[src/rtl/uart_packet_tx.sv]
// uart_packet_tx: sends eight latched bytes as 8N1 frames (LSB first, byte 0 first) with GAP_BITS idle bit periods between bytes.
// Ports: clk; rst_n async active-low; packet_start strobe accepted only in IDLE; tx_data0..7 packet bytes;
//        uart_txd registered serial line (idle high); packet_busy high while in flight; packet_done one-cycle completion pulse.
module uart_packet_tx #(
  parameter int CLK_FREQ = 50000000,
  parameter int UART_BPS = 115200,
  parameter int GAP_BITS = 1
) (
  input  logic       clk,
  input  logic       rst_n,
  input  logic       packet_start,
  input  logic [7:0] tx_data0,
  input  logic [7:0] tx_data1,
  input  logic [7:0] tx_data2,
  input  logic [7:0] tx_data3,
  input  logic [7:0] tx_data4,
  input  logic [7:0] tx_data5,
  input  logic [7:0] tx_data6,
  input  logic [7:0] tx_data7,
  output logic       uart_txd,
  output logic       packet_busy,
  output logic       packet_done
);
  localparam int BPS_CNT = CLK_FREQ / UART_BPS;
  localparam int CW = $clog2(BPS_CNT + 1);
  localparam logic [CW-1:0] CNT_LAST = CW'(BPS_CNT - 1);
  localparam logic [3:0] GAP_LAST = 4'(GAP_BITS > 0 ? GAP_BITS - 1 : 0);
  typedef enum logic [2:0] {IDLE, START, DATA, STOP, GAP} state_t;
  state_t r_state, w_state_nxt;
  logic [CW-1:0] r_cnt, w_cnt_nxt;
  logic [2:0] r_bit, w_bit_nxt, r_byte, w_byte_nxt;
  logic [3:0] r_gap, w_gap_nxt;
  logic [63:0] r_data, w_data_nxt;
  logic r_txd, w_txd_nxt, r_done, w_done_nxt, w_end;
  assign w_end = r_cnt == CNT_LAST;
  assign uart_txd = r_txd;
  assign packet_busy = r_state != IDLE;
  assign packet_done = r_done;
  always_ff @(posedge clk or negedge rst_n) begin
    if (!rst_n) begin
      r_state <= IDLE;
      r_cnt <= '0;
      r_bit <= '0;
      r_byte <= '0;
      r_gap <= '0;
      r_data <= '0;
      r_txd <= 1'b1;
      r_done <= 1'b0;
    end else begin
      r_state <= w_state_nxt;
      r_cnt <= w_cnt_nxt;
      r_bit <= w_bit_nxt;
      r_byte <= w_byte_nxt;
      r_gap <= w_gap_nxt;
      r_data <= w_data_nxt;
      r_txd <= w_txd_nxt;
      r_done <= w_done_nxt;
    end
  end
  always_comb begin
    w_state_nxt = r_state;
    w_cnt_nxt = w_end ? '0 : r_cnt + 1'b1;
    w_bit_nxt = r_bit;
    w_byte_nxt = r_byte;
    w_gap_nxt = r_gap;
    w_done_nxt = 1'b0;
    w_data_nxt = r_data;
    case (r_state)
      IDLE: begin
        w_cnt_nxt = '0;
        if (packet_start) begin
          w_state_nxt = START;
          w_byte_nxt = '0;
          w_data_nxt = {tx_data7, tx_data6, tx_data5, tx_data4, tx_data3, tx_data2, tx_data1, tx_data0};
        end
      end
      START: if (w_end) begin
        w_state_nxt = DATA;
        w_bit_nxt = '0;
      end
      DATA: if (w_end) begin
        w_state_nxt = r_bit == 3'd7 ? STOP : DATA;
        w_bit_nxt = r_bit + 1'b1;
      end
      STOP: if (w_end) begin
        w_state_nxt = r_byte == 3'd7 ? IDLE : (GAP_BITS > 0 ? GAP : START);
        w_done_nxt = r_byte == 3'd7;
        w_byte_nxt = r_byte + 1'b1;
        w_gap_nxt = '0;
      end
      GAP: if (w_end) begin
        w_state_nxt = r_gap == GAP_LAST ? START : GAP;
        w_gap_nxt = r_gap + 1'b1;
      end
      default: w_state_nxt = IDLE;
    endcase
    // Line level is chosen from the upcoming state so the output flop changes in step with the state.
    w_txd_nxt = w_state_nxt == START ? 1'b0 : w_state_nxt == DATA ? w_data_nxt[{w_byte_nxt, w_bit_nxt}] : 1'b1;
  end
endmodule

[config.mk]
export PLATFORM = ihp-sg13g2
export DESIGN_NAME = uart_packet_tx
export DESIGN_NICKNAME = d
export VERILOG_FILES = /design/src/rtl/uart_packet_tx.sv
export SDC_FILE = /design/constraint.sdc
export NUM_CORES = 1
export LEC_CHECK = 0
export ABC_AREA = 1
export BUFFER_PORTS_ARGS = -buffer_cell sg13g2_buf_4
export CAP_MARGIN = 5
export CORE_MARGIN = 20
export CORE_UTILIZATION = 52
export DETAILED_ROUTE_END_ITERATION = 10
export PLACE_DENSITY_LB_ADDON = 0.05
export SKIP_LAST_GASP = 1
export SYNTH_ARGS = -nofsm -noshare
export SYNTH_HDL_FRONTEND = slang
export SYNTH_SLANG_ARGS = --single-unit
[constraint.sdc]
create_clock -name clk -period 1.6 [get_ports clk]
set_input_delay 0.08 -clock clk [delete_from_list [all_inputs] [get_ports clk]]
set_output_delay 0.08 -clock clk [all_outputs]
set_load 0.02 [all_outputs]
Word level (Yosys, flattened, before mapping)
Index checks and enable logic that the tools add are counted.

Register bits: 88. Bits of input ports: 67. Output and inout port bits: 3. Word-level logic and storage cells: 57.

Equality and inequality tests: 11. Mux-type cells: 28. Reduce and logical (&&, ||, !) cells: 5. Magnitude comparators: 1. Add/subtract/negate cells: 4.

Operators by type and width (count): 64-bit two-way mux (2); 3-bit two-way mux (11); 9-bit two-way mux (2); 3-bit case mux with 5 select lines (1); 3-bit case mux with 2 select lines (2); 9-bit by 1-bit adder with 9-bit output (second input constant) (1); 3-bit by 2-bit equality test with 1-bit output (second input constant) (3); 3-bit equality test (second input constant) (3); 9-bit equality test (second input constant) (1); 4-bit two-way mux (2); 4-bit case mux with 2 select lines (1); 6-bit by 7-bit < comparator with 1-bit output (second input constant) (1); 3-bit by 1-bit adder with 3-bit output (second input constant) (2); 1-bit binary-select mux with 6-bit select (1); 3-bit by 1-bit equality test with 1-bit output (second input constant) (2); 1-bit two-way mux (6); 4-bit by 1-bit adder with 4-bit output (second input constant) (1); 4-bit logical NOT (1); 2-bit inequality test (second input constant) (2); 3-bit logical NOT (1); 3-bit AND reduction (1); 3-bit nonzero test (1); 2-bit nonzero test (1).

Longest topological paths before layout
Gate-level depths: netlist of the first run.

Word-level depth: 7. Mapped depth: 20.

Worst setup path after synthesis of the first run
No wires, ideal clock.

Path type: reg2reg. From: register r_cnt[0]. To: register r_txd, in the netlist uart_txd. Cell stages (with the launch flop): 19. Required time: 1481 ps. Setup slack: 95 ps. Path buffers: 3. Arrival: 1386 ps. Library setup time: 119 ps. Cells stage by stage: dfrbpq_1 -> inv_1 -> nor2_2 -> nand2_2 -> nor3_2 -> nand3_1 -> nand2_2 -> buf_8 -> nand2_2 -> buf_8 -> inv_8 -> buf_16 -> nand3_1 -> nand3_1 -> nand3_1 -> nand3_1 -> nand3_1 -> nand3_1 -> nand2_1.

Word-level cells in the longest chain between the ends: 7. Elaborated cells between the ends (all ways): 17. Those cells by class: eq/ne (3); mux (14).

Ends and longest elaborated chain: from (decl) (RTL line 30) `logic [CW-1:0] r_cnt, w_cnt_nxt;`; from (signal assigned) (RTL line 51) `r_cnt <= w_cnt_nxt;`; 9-bit equality test (*) (RTL line 35) `assign w_end = r_cnt == CNT_LAST;`; 3-bit two-way mux (on tied branches) (RTL line 81, 77); 3-bit case mux with 2 select lines (*) (RTL line 68) `case (r_state)`; via w_bit_nxt[2] (RTL line 31) `logic [2:0] r_bit, w_bit_nxt, r_byte, w_byte_nxt;`; 1-bit binary-select mux with 6-bit select (*) (RTL line 98) `w_txd_nxt = w_state_nxt == START ? 1'b0 : w_state_nxt == DATA ? w_data_nxt[{w_byte_nxt, w_bit_nxt}] : 1'b1;`; 1-bit two-way mux (not written as such) (*) (RTL line 98); 1-bit two-way mux (*) (2 in a row) (RTL line 98); to (signal assigned) (RTL line 56) `r_txd <= w_txd_nxt;`; to (decl) (RTL line 34) `logic r_txd, w_txd_nxt, r_done, w_done_nxt, w_end;`.

Mark *: on every way through the listed nets, which the timed path passes. The rest lies on a longest branch. The select of a mux whose other input is x is not followed. A chain may end at the register's enable or synchronous reset.

Worst setup path after layout of the first run
From: register r_cnt[0]. To: register r_txd, in the netlist uart_txd.

Word-level cells in the longest chain between the ends: 7. Elaborated cells between the ends (all ways): 17. Those cells by class: eq/ne (3); mux (14).

Ends and longest elaborated chain (RTL line): 9-bit equality test (*) (35); 3-bit two-way mux (on tied branches) (81, 77, 85); 3-bit case mux with 2 select lines (68); 1-bit binary-select mux with 6-bit select (98); 1-bit two-way mux (not written as such) (98); 1-bit two-way mux (98); 1-bit two-way mux (*) (98).

Mark *: on every way between the ends. The rest lies on a longest branch, timed or not. The select of a mux whose other input is x is not followed.

==> flow_summary.ini, run 1 <==
[clock_network]
cts_root_buffer = buf_4
clk_latency_ns = 0.34
cts.path.max_buffers = 2
cts_tree = done
cts.clk_slew.worst_paths_ns = 0.04
clock-sinks = 88
cts_buffers = 17
ctsHtreeMaxLevel = 4

[worst_setup_path]
cp-start-kind = register
cp_slowest_stage_delay_ns = 0.19
cp_max_fo = 7
cp_common_cell = nand3_1
path_cells = inv_1 > nor2_2 > nand2_2 > nor3_2 > o21ai_1 > buf_1 > nand2_2 > nand2_2 > buf_8 > nor2_2 > a21oi_1 > nand2_1 > nand3_1 > nand3_1 > nand3_1 > nand3_1 > nand3_1 > nand2_1
crit_family = simple AND/OR/NAND/NOR gates
required_ns = 1.83
endpoint_kind = register
cp_slowest_cell = dfrbpq_2
critPathKind = register to register
cp.buffers_inverters = 3
arrival_ns = 1.83

[synthesis]
syn_avg_cell_area_um2 = 15.33
synth_top_area_share_pct = 51.32
yosysSeqAreaShare_pct = 51.32
yosysMostFrequentCell = dfrbpq_1
syn-num-nets = 615
synthTopCellsByCount = dfrbpq_1 (88), inv_1 (85), nand3_1 (70)
ys_ff_latch = 88
synthCells = 548
synth_top_area_cell = dfrbpq_1
ys_warn_count = 1
synth.top_cells.by_area = dfrbpq_1 (51%), nand3_1 (7.6%), o21ai_1 (7.2%), nand2b_1 (6.7%), nand2_1 (5.7%)
yosys_most_used_dff = dfrbpq_1
synth_area_um2 = 8401
synth.distinct_cells = 30

[die]
tapCellCount = 0
row_count = 32
die_w_um = 167.1
io_pins = 70
coreArea_um2 = 15330
die_h_um = 167.1
dieArea_um2 = 27920
initial_utilization_pct = 54.81

[finish]
fin_area_um2 = 11360
layout.nets = 834
antenna_cells = 0
area_growth_pct = 35.23
drive_above_1_share_pct = 19.40

[sta]
hold_violations = 0
rsz0062_at_grt = yes
fmax_ghz = 0.6228
finalSetupViolCount = 1
worst_slew_pin_slew_ns = 0.2380
finalWorstSetupSlack_ns = -0.005721
period_share_pct = 100.4
fin_crit_ns = 1.606
drv_fanout = 1
slew_viol_final = 0
fin_setup_tns_ns = -0.005721
skew_ns = 0.003878
relSlewSlack_pct = 90.51

[detailed_routing]
wl_metal2_um = 9734
first_iter_violations = 168
vias = 4201
drtAntennaViolNets = 0
via_per_inst = 5.435
dr.pass1.iters = 4
drcViolationCount = 0
wl_metal4_um = 388
dr_wl_metal3_um = 7023
wl_per_cell_um = 22.18
routed_wl_um = 17150

[placement]
dp_hpwl_um = 12610
place_area_um2 = 9742
io_buffers = 69
gp_congestion = 0.5130

[global_route]
grt_antenna_before_repair = 0
first_global_vias = 4321
grt_max_degree = 17
overflow = 0
grt_pass1_wl_um = 27200
gr-usage-all-layers_pct = 8.406

[outcome]
outcome = finished with violations
violations = fanout limit, setup timing

[pwr]
p_leak_nw = 348.8
peakVddDrop_v = 0.02957
power_density_nw_per_um2 = 396.8

[job]
cap_viol_max_count = 0

[worst_hold_path]
hold_path_class = input pin to register
[cells in the final DEF, fill, tap and decap left out, drive strengths merged]
cell type | Yosys | layout
buf | 27 | 191
inv | 88 | 96
dfrbpq | 88 | 88
nand2 | 75 | 75
nand3 | 70 | 70
o21ai | 67 | 67
nand2b | 62 | 62
dlygate4sd3 | 0 | 53
nor2 | 21 | 21
a21oi | 18 | 18
nor3 | 14 | 14
mux2 | 7 | 7
nor2b | 2 | 2
a21o | 2 | 2
nor4 | 2 | 2
xor2 | 1 | 1
a22oi | 1 | 1
or2 | 1 | 1
nand3b | 1 | 1
nand4 | 1 | 1
[per-layer routing]
| metal | vias up | track usage, % | part of all wire [%] |
|---|---|---|---|
| Metal5 | - | 0 | 0 |
| Metal4 | 0 | 0 | 2.3 |
| Metal3 | 70 | 12.78 | 41 |
| Metal2 | 1867 | 21.92 | 57 |
| Metal1 | 2264 | - | - |
[sequential cells by signal, indices dropped and copies added (netlist names)]
signal and count:
r_data 64, r_byte 3, uart_txd 1, r_bit 3, r_gap 4, r_cnt 9, r_state 3, packet_done 1
[report_power, final]
part	total, mW	internal [mW]	switching (mW)
logic	0.214	0.152	0.0620
clock network	1.35	0.770	0.576
registers	2.95	2.95	0
total	4.51	3.87	0.638
[final timing paths]
check / to / cells past startpoint / slack, ns / from
setup / recovery: uart_txd / 18 / -0.006 / r_cnt[0]
hold / removal: r_data[9] / 3 / 0.01 / tx_data1[1]
setup reg to reg: uart_txd / 18 / -0.006 / r_cnt[0]
hold reg to reg: r_gap[1] / 2 / 0.31 / r_gap[1]
max in group asynchronous: r_data[18] / 3 / 1.15 / rst_n
min in group asynchronous: r_gap[3] / 2 / 0.09 / rst_n
[cell type report]
type	instances	area, um^2
Inverter	88	517.1
Timing Repair Buffer	227	2941
Clock buffer	17	391.9
Multi-Input combinational cell	345	3150
Sequential cell	88	4316
Fill cell	662	3968
Clock inverter	8	43.55
[kinds of logic (layout without fill, tap and decap cells)]
kind of cell | after synthesis | count (layout) | synth area share, %
AOI/OAI and AO/OA | 88 | 88 | 9.805
xor gates and xnor gates | 1 | 1 | 0.1728
buffers and inverters | 115 | 340 | 11.53
DFF | 88 | 88 | 51.32
muxes | 7 | 7 | 1.512
and+or+nand+nor | 249 | 249 | 25.66
[worst register-to-register path, delay by kind of cell, from the launching register on]
family | cells | stage delay (ns)
AND/OR/NAND/NOR | 13 | 0.91
buffers and inverters | 3 | 0.23
flip-flops | 1 | 0.19
AO/OA/AOI/OAI | 2 | 0.14
[what timing repair did]
| action | 4_1_cts | 5_1_grt |
|---|---|---|
| pin swaps | 20 | 20 |
| endpoints found under the hold margin | 49 | 4 |
| setup buffers | 5 | 15 |
| setup endpoints to repair | 1 | 2 |
| hold buffers | 49 | 4 |
| resized for setup | 24 | 9 |
[through the flow]
step	util [%]	hold WS [ns]	std cells	worst slack (ns)	power, mW
after global routing	74.11	0.0004393	773	-0.1686	4.618
after global placement	63.55	0.2895	675	-0.03705	3.107
final	74.11	0.01034	773	-0.005721	4.508
after detailed placement	63.55	0.2977	675	-0.05860	3.108
after CTS	72.75	0.0006445	754	-0.02112	4.512
after floorplan	-	0.1770	548	0.09487	2.980
Note: power is estimated with default switching activity, not from simulation.
==> inputs of run 2 (changes only) <==
BUFFER_PORTS_ARGS = -buffer_cell sg13g2_buf_2   (was -buffer_cell sg13g2_buf_4)
CAP_MARGIN = 10   (was 5)
PLACE_DENSITY = 0.77   (was unset)
PLACE_DENSITY_LB_ADDON = unset   (was 0.05)
==> flow_summary.ini, run 2 (synthesis gave the netlist of run 1 again) <==
[finish]
final_cells = 763
largest_register_ff_count = 64
final_common_cell = inv_1
top_register = r_data
layout_common_cells = inv_1 (91), dfrbpq_1 (86), buf_2 (76)
antenna_cells = 0
top_regs = r_data (64), r_cnt (9), r_gap (4)
fin_area_um2 = 10890
area_growth_pct = 29.63
drive_above_1_share_pct = 18.22
final_core_util_pct = 71.05
layout.nets = 824

[sta]
period_share_pct = 101.8
rsz0062_at_grt = yes
finalWorstSetupSlack_ns = -0.02900
drv_fanout = 1
hold-worst-slack_ns = 0.007153
slew_viol_final = 0
worst_slew_pin_slew_ns = 0.2341
skew_ns = 0.005005
relSlewSlack_pct = 90.67
fmax_ghz = 0.6139
hold_violations = 0
fin_setup_tns_ns = -0.02900
finalSetupViolCount = 1
fin_crit_ns = 1.629

[detailed_routing]
routed_wl_um = 17860
drtAntennaViolNets = 0
wl_per_cell_um = 23.41
first_iter_violations = 185
drcViolationCount = 0
dr.pass1.iters = 4
vias = 4292
via_per_inst = 5.625

[worst_setup_path]
cp.buffers_inverters = 3
cp_slowest_cell = dfrbpq_2
crit_family = simple AND/OR/NAND/NOR gates
cp_common_cell = nand3_1
cp_max_fo = 8
cp-start-kind = register
endpoint_kind = register
cp_slowest_stage_delay_ns = 0.19
critPathKind = register to register
required_ns = 1.82
arrival_ns = 1.85
path_cells = nand3_1 > nor3_2 > o21ai_1 > o21ai_1 > buf_4 > inv_4 > buf_2 > nand3_1 > nand2_1 > nand2_1 > nand3_1 > nand3_1 > nand3_1 > nand3_1 > nand2_1

[pwr]
power_density_nw_per_um2 = 410.9
power_mw = 4.475
peakVddDrop_v = 0.006628
p_leak_nw = 365.0

[global_route]
gr-usage-all-layers_pct = 8.580
first_global_vias = 4368
overflow = 0
grt_pass1_wl_um = 27550
grt_max_degree = 17
grt_antenna_before_repair = 0

[die]
row_count = 32
dieArea_um2 = 27920
tapCellCount = 0
io_pins = 70
die_w_um = 167.1
initial_utilization_pct = 54.81
coreArea_um2 = 15330
die_h_um = 167.1

[worst_hold_path]
hold_path_class = input pin to async pin

[placement]
place_area_um2 = 9230
placed_cells = 661
gp_congestion = 0.5191
dp_hpwl_um = 12750
place_ws_ns = -0.03764
io_buffers = 69

[job]
cap_viol_max_count = 0

[clock_network]
cts.clk_slew.worst_paths_ns = 0.04
cts_root_buffer = buf_4
cts_tree = done
cts.path.max_buffers = 2
clock-sinks = 88
cts_buffers = 17
clk_latency_ns = 0.34
ctsHtreeMaxLevel = 4

[outcome]
violations = fanout limit, setup timing
outcome = finished with violations
-- run 2: cell count changes in the layout (fill, tap and decap cells not counted), sizes merged --
cell         change
dlygate4sd3      +6
buf             -16
-- run 2: layout make-up --
type                    instances  area, um^2
inverters                      88       502.6
flip-flops and latches         88        4315
fillers                       708        4438
repair buffers                217        2477
clock inverters                 8       43.55
clock buffers                  17       391.9
multi-input cells             345        3161
-- run 2: final timing paths --
kind | startpoint | end | slack, ns | cells after the start
worst max-delay path | r_cnt[5] | uart_txd | -0.03 | 15
max in group asynchronous | rst_n | r_data[12] | 1.13 | 3
worst min-delay path | rst_n | r_data[43] | 0.007 | 1
worst min register to register | r_gap[0] | r_gap[0] | 0.31 | 1
worst max register to register | r_cnt[5] | uart_txd | -0.03 | 15
min in group clk | tx_data0[4] | r_data[4] | 0.02 | 3
-- run 2: layer usage --
layer / track usage (%) / wire, um / vias to the layer above
Metal3: 12.34 / 6957 / 125
Metal5: 0 / 51 / -
Metal4: 0.09623 / 720 / 4
Metal2: 23.21 / 10130 / 1919
Metal1: - / - / 2244
-- run 2: worst reg2reg max path: stages (launching register included) --
cell and delay [ns]:
dfrbpq_2 0.19, nand3_1 0.15, nor3_2 0.19, o21ai_1 0.12, o21ai_1 0.12, buf_4 0.15
inv_4 0.06, buf_2 0.10, nand3_1 0.05, nand2_1 0.05, nand2_1 0.04, nand3_1 0.07
nand3_1 0.05, nand3_1 0.09, nand3_1 0.05, nand2_1 0.05
-- run 2: repair_timing --
action                                  CTS  global route
hold buffers                             58             1
endpoints found under the setup margin    1             2
setup buffers                            18             0
hold endpoints to repair                 58             1
resized for setup                        13             6
pin swaps                                17             6
-- run 2: power by group --
part	internal (mW)	switching (mW)	total, mW
Combinational	0.124	0.0628	0.187
Sequential	2.95	0	2.95
Clock	0.769	0.572	1.34
Total	3.84	0.635	4.47
==> inputs of run 3 (changes only) <==
REMOVE_ABC_BUFFERS = 1   (was unset)
==> flow_summary.ini, run 3 (synthesis gave the netlist of run 1 again) <==
[outcome]
outcome = finished with violations
violations = fanout limit, setup timing

[die]
coreArea_um2 = 15330
die_h_um = 167.1
row_count = 32
initial_utilization_pct = 54.81
tapCellCount = 0
die_w_um = 167.1
dieArea_um2 = 27920
io_pins = 70

[clock_network]
clock-sinks = 88
clk_latency_ns = 0.34
ctsHtreeMaxLevel = 4
cts_root_buffer = buf_4
cts.clk_slew.worst_paths_ns = 0.04
cts.path.max_buffers = 2
cts_tree = done
cts_buffers = 17

[global_route]
grt_antenna_before_repair = 0
grt_pass1_wl_um = 26560
grt_max_degree = 17
first_global_vias = 4336
gr-usage-all-layers_pct = 8.133
overflow = 0

[worst_setup_path]
critPathKind = register to register
cp_common_cell = nand3_1
r2r_slack_ns = -0.07
regToRegStartpoint = r_cnt[8]
reg2reg_to = uart_txd
arrival_ns = 1.90
cp.buffers_inverters = 2
rr_worst_depth = 16
cp_slowest_cell = nor3_2
crit_family = simple AND/OR/NAND/NOR gates
cp-start-kind = register
path_cells = nand3_1 > nor3_2 > o21ai_1 > buf_1 > nand2_2 > nand2_2 > buf_8 > nor2_2 > a21oi_1 > nand2_1 > nand3_1 > nand3_1 > nand3_1 > nand3_1 > nand3_1 > nand2_1
required_ns = 1.82
cp_max_fo = 8
cp_slowest_stage_delay_ns = 0.21
endpoint_kind = register

[finish]
layout_common_cells = inv_1 (92), dfrbpq_1 (84), buf_2 (78)
largest_register_ff_count = 64
fillers = 700
top_regs = r_data (64), r_cnt (9), r_gap (4)
final_common_cell = inv_1
antenna_cells = 0
final_core_util_pct = 70.71
final_cells = 762
regArea_um2 = 4318
top_register = r_data
multi_input_area_um2 = 3141
drive_above_1_share_pct = 17.98
layout.nets = 823
area_growth_pct = 29.03

[placement]
dp_hpwl_um = 12300
placed_cells = 660
place_ws_ns = -0.07089
gp_congestion = 0.5338
io_buffers = 69

[detailed_routing]
vias = 4258
dr_wl_metal3_um = 6936
via_per_inst = 5.588
wl_metal2_um = 9146
routed_wl_um = 16680
wl_per_cell_um = 21.88
first_iter_violations = 206
highest_layer = Metal5
wl_metal4_um = 566
drtAntennaViolNets = 0
drcViolationCount = 0
dr.pass1.iters = 4

[sta]
rsz0062_at_grt = yes
skew_ns = 0.004232
finalSetupViolCount = 1
period_share_pct = 104.7
finalWorstSetupSlack_ns = -0.07492
hold_violations = 0
fin_crit_ns = 1.675
worst_slew_pin_slew_ns = 0.2614
drv_fanout = 1
slew_viol_final = 0
fmax_ghz = 0.5970
relSlewSlack_pct = 89.57

[pwr]
power_mw = 4.453
peakVddDrop_v = 0.008427
power_density_nw_per_um2 = 410.9
p_leak_nw = 369.5

[worst_hold_path]
whs_path_depth = 3
holdPathEnd = r_data[25]
hold_path_class = input pin to register
worstHoldStart = tx_data3[1]

[job]
cap_viol_max_count = 0
==> run 3: cell count changes in the layout (fill, tap and decap cells not counted), moves of 2 or more <==
cell,previous run,this run
buf_16,2,0
buf_1,69,64
inv_2,3,1
dfrbpq_1,86,84
buf_2,76,78
dlygate4sd3_1,59,62
dfrbpq_2,2,4
==> run 3: worst reg2reg max path, stage delays in order, from the launching register on <==
cell and delay, ns:
dfrbpq_2 0.19, nand3_1 0.12, nor3_2 0.21, o21ai_1 0.13
buf_1 0.10, nand2_2 0.04, nand2_2 0.14, buf_8 0.13
nor2_2 0.04, a21oi_1 0.04, nand2_1 0.05, nand3_1 0.07
nand3_1 0.05, nand3_1 0.07, nand3_1 0.05, nand3_1 0.08
nand2_1 0.04
==> run 3: layout make-up <==
cell class / instances / share of cell area (%)
clock inverters: 8 / 0.4017
clock buffers: 17 / 3.616
inverters: 88 / 4.654
repair buffers: 216 / 22.51
multi-input cells: 345 / 28.98
flip-flops and latches: 88 / 39.84
==> run 3: worst max-delay path by stage <==
| stage | start | endpoint | slack, ns | depth (start not counted) |
|---|---|---|---|---|
| after CTS | r_cnt[0] | uart_txd | -0.04 | 17 |
| after detailed placement | r_cnt[4] | uart_txd | -0.07 | 15 |
| after global routing | r_cnt[0] | uart_txd | -0.20 | 18 |
| after global placement | r_state[2] | uart_txd | -0.02 | 14 |
| after floorplan | r_state[2] | uart_txd | -1.56 | 11 |
| final | r_cnt[8] | uart_txd | -0.07 | 16 |
==> run 3: where the power goes <==
group / switching (mW) / total (mW) / internal, mW
clock: 0.548 / 1.32 / 0.769
sequential: 0 / 2.95 / 2.95
combinational: 0.0617 / 0.188 / 0.126
total: 0.610 / 4.45 / 3.84
==> run 3: repair_timing <==
item                                    4_1_cts  5_1_grt
pin swaps                                     8        9
hold endpoints to repair                     61        1
hold buffers                                 61        1
resized for setup                             6       13
endpoints found under the setup margin        1        1
cloned                                        0        0
setup buffers                                10        5
==> run 3: per-stage QoR <==
stage	area (um^2)	TNS [ns]	hold WS, ns
finish	10840	-0.07492	0.01225
global route	10840	-0.1955	0.002992
CTS	10750	-0.04028	0.002426
detailed placement	9221	-0.07089	0.2926
global placement	9221	-0.02139	0.2884
floorplan	7931	-72.63	0.1770
==> run 3: layer usage <==
metal   vias up  global-route usage [%]
Metal5        -                       0
Metal4        6                 0.08019
Metal3      111                   12.68
Metal2     1899                   20.72
Metal1     2242                       -
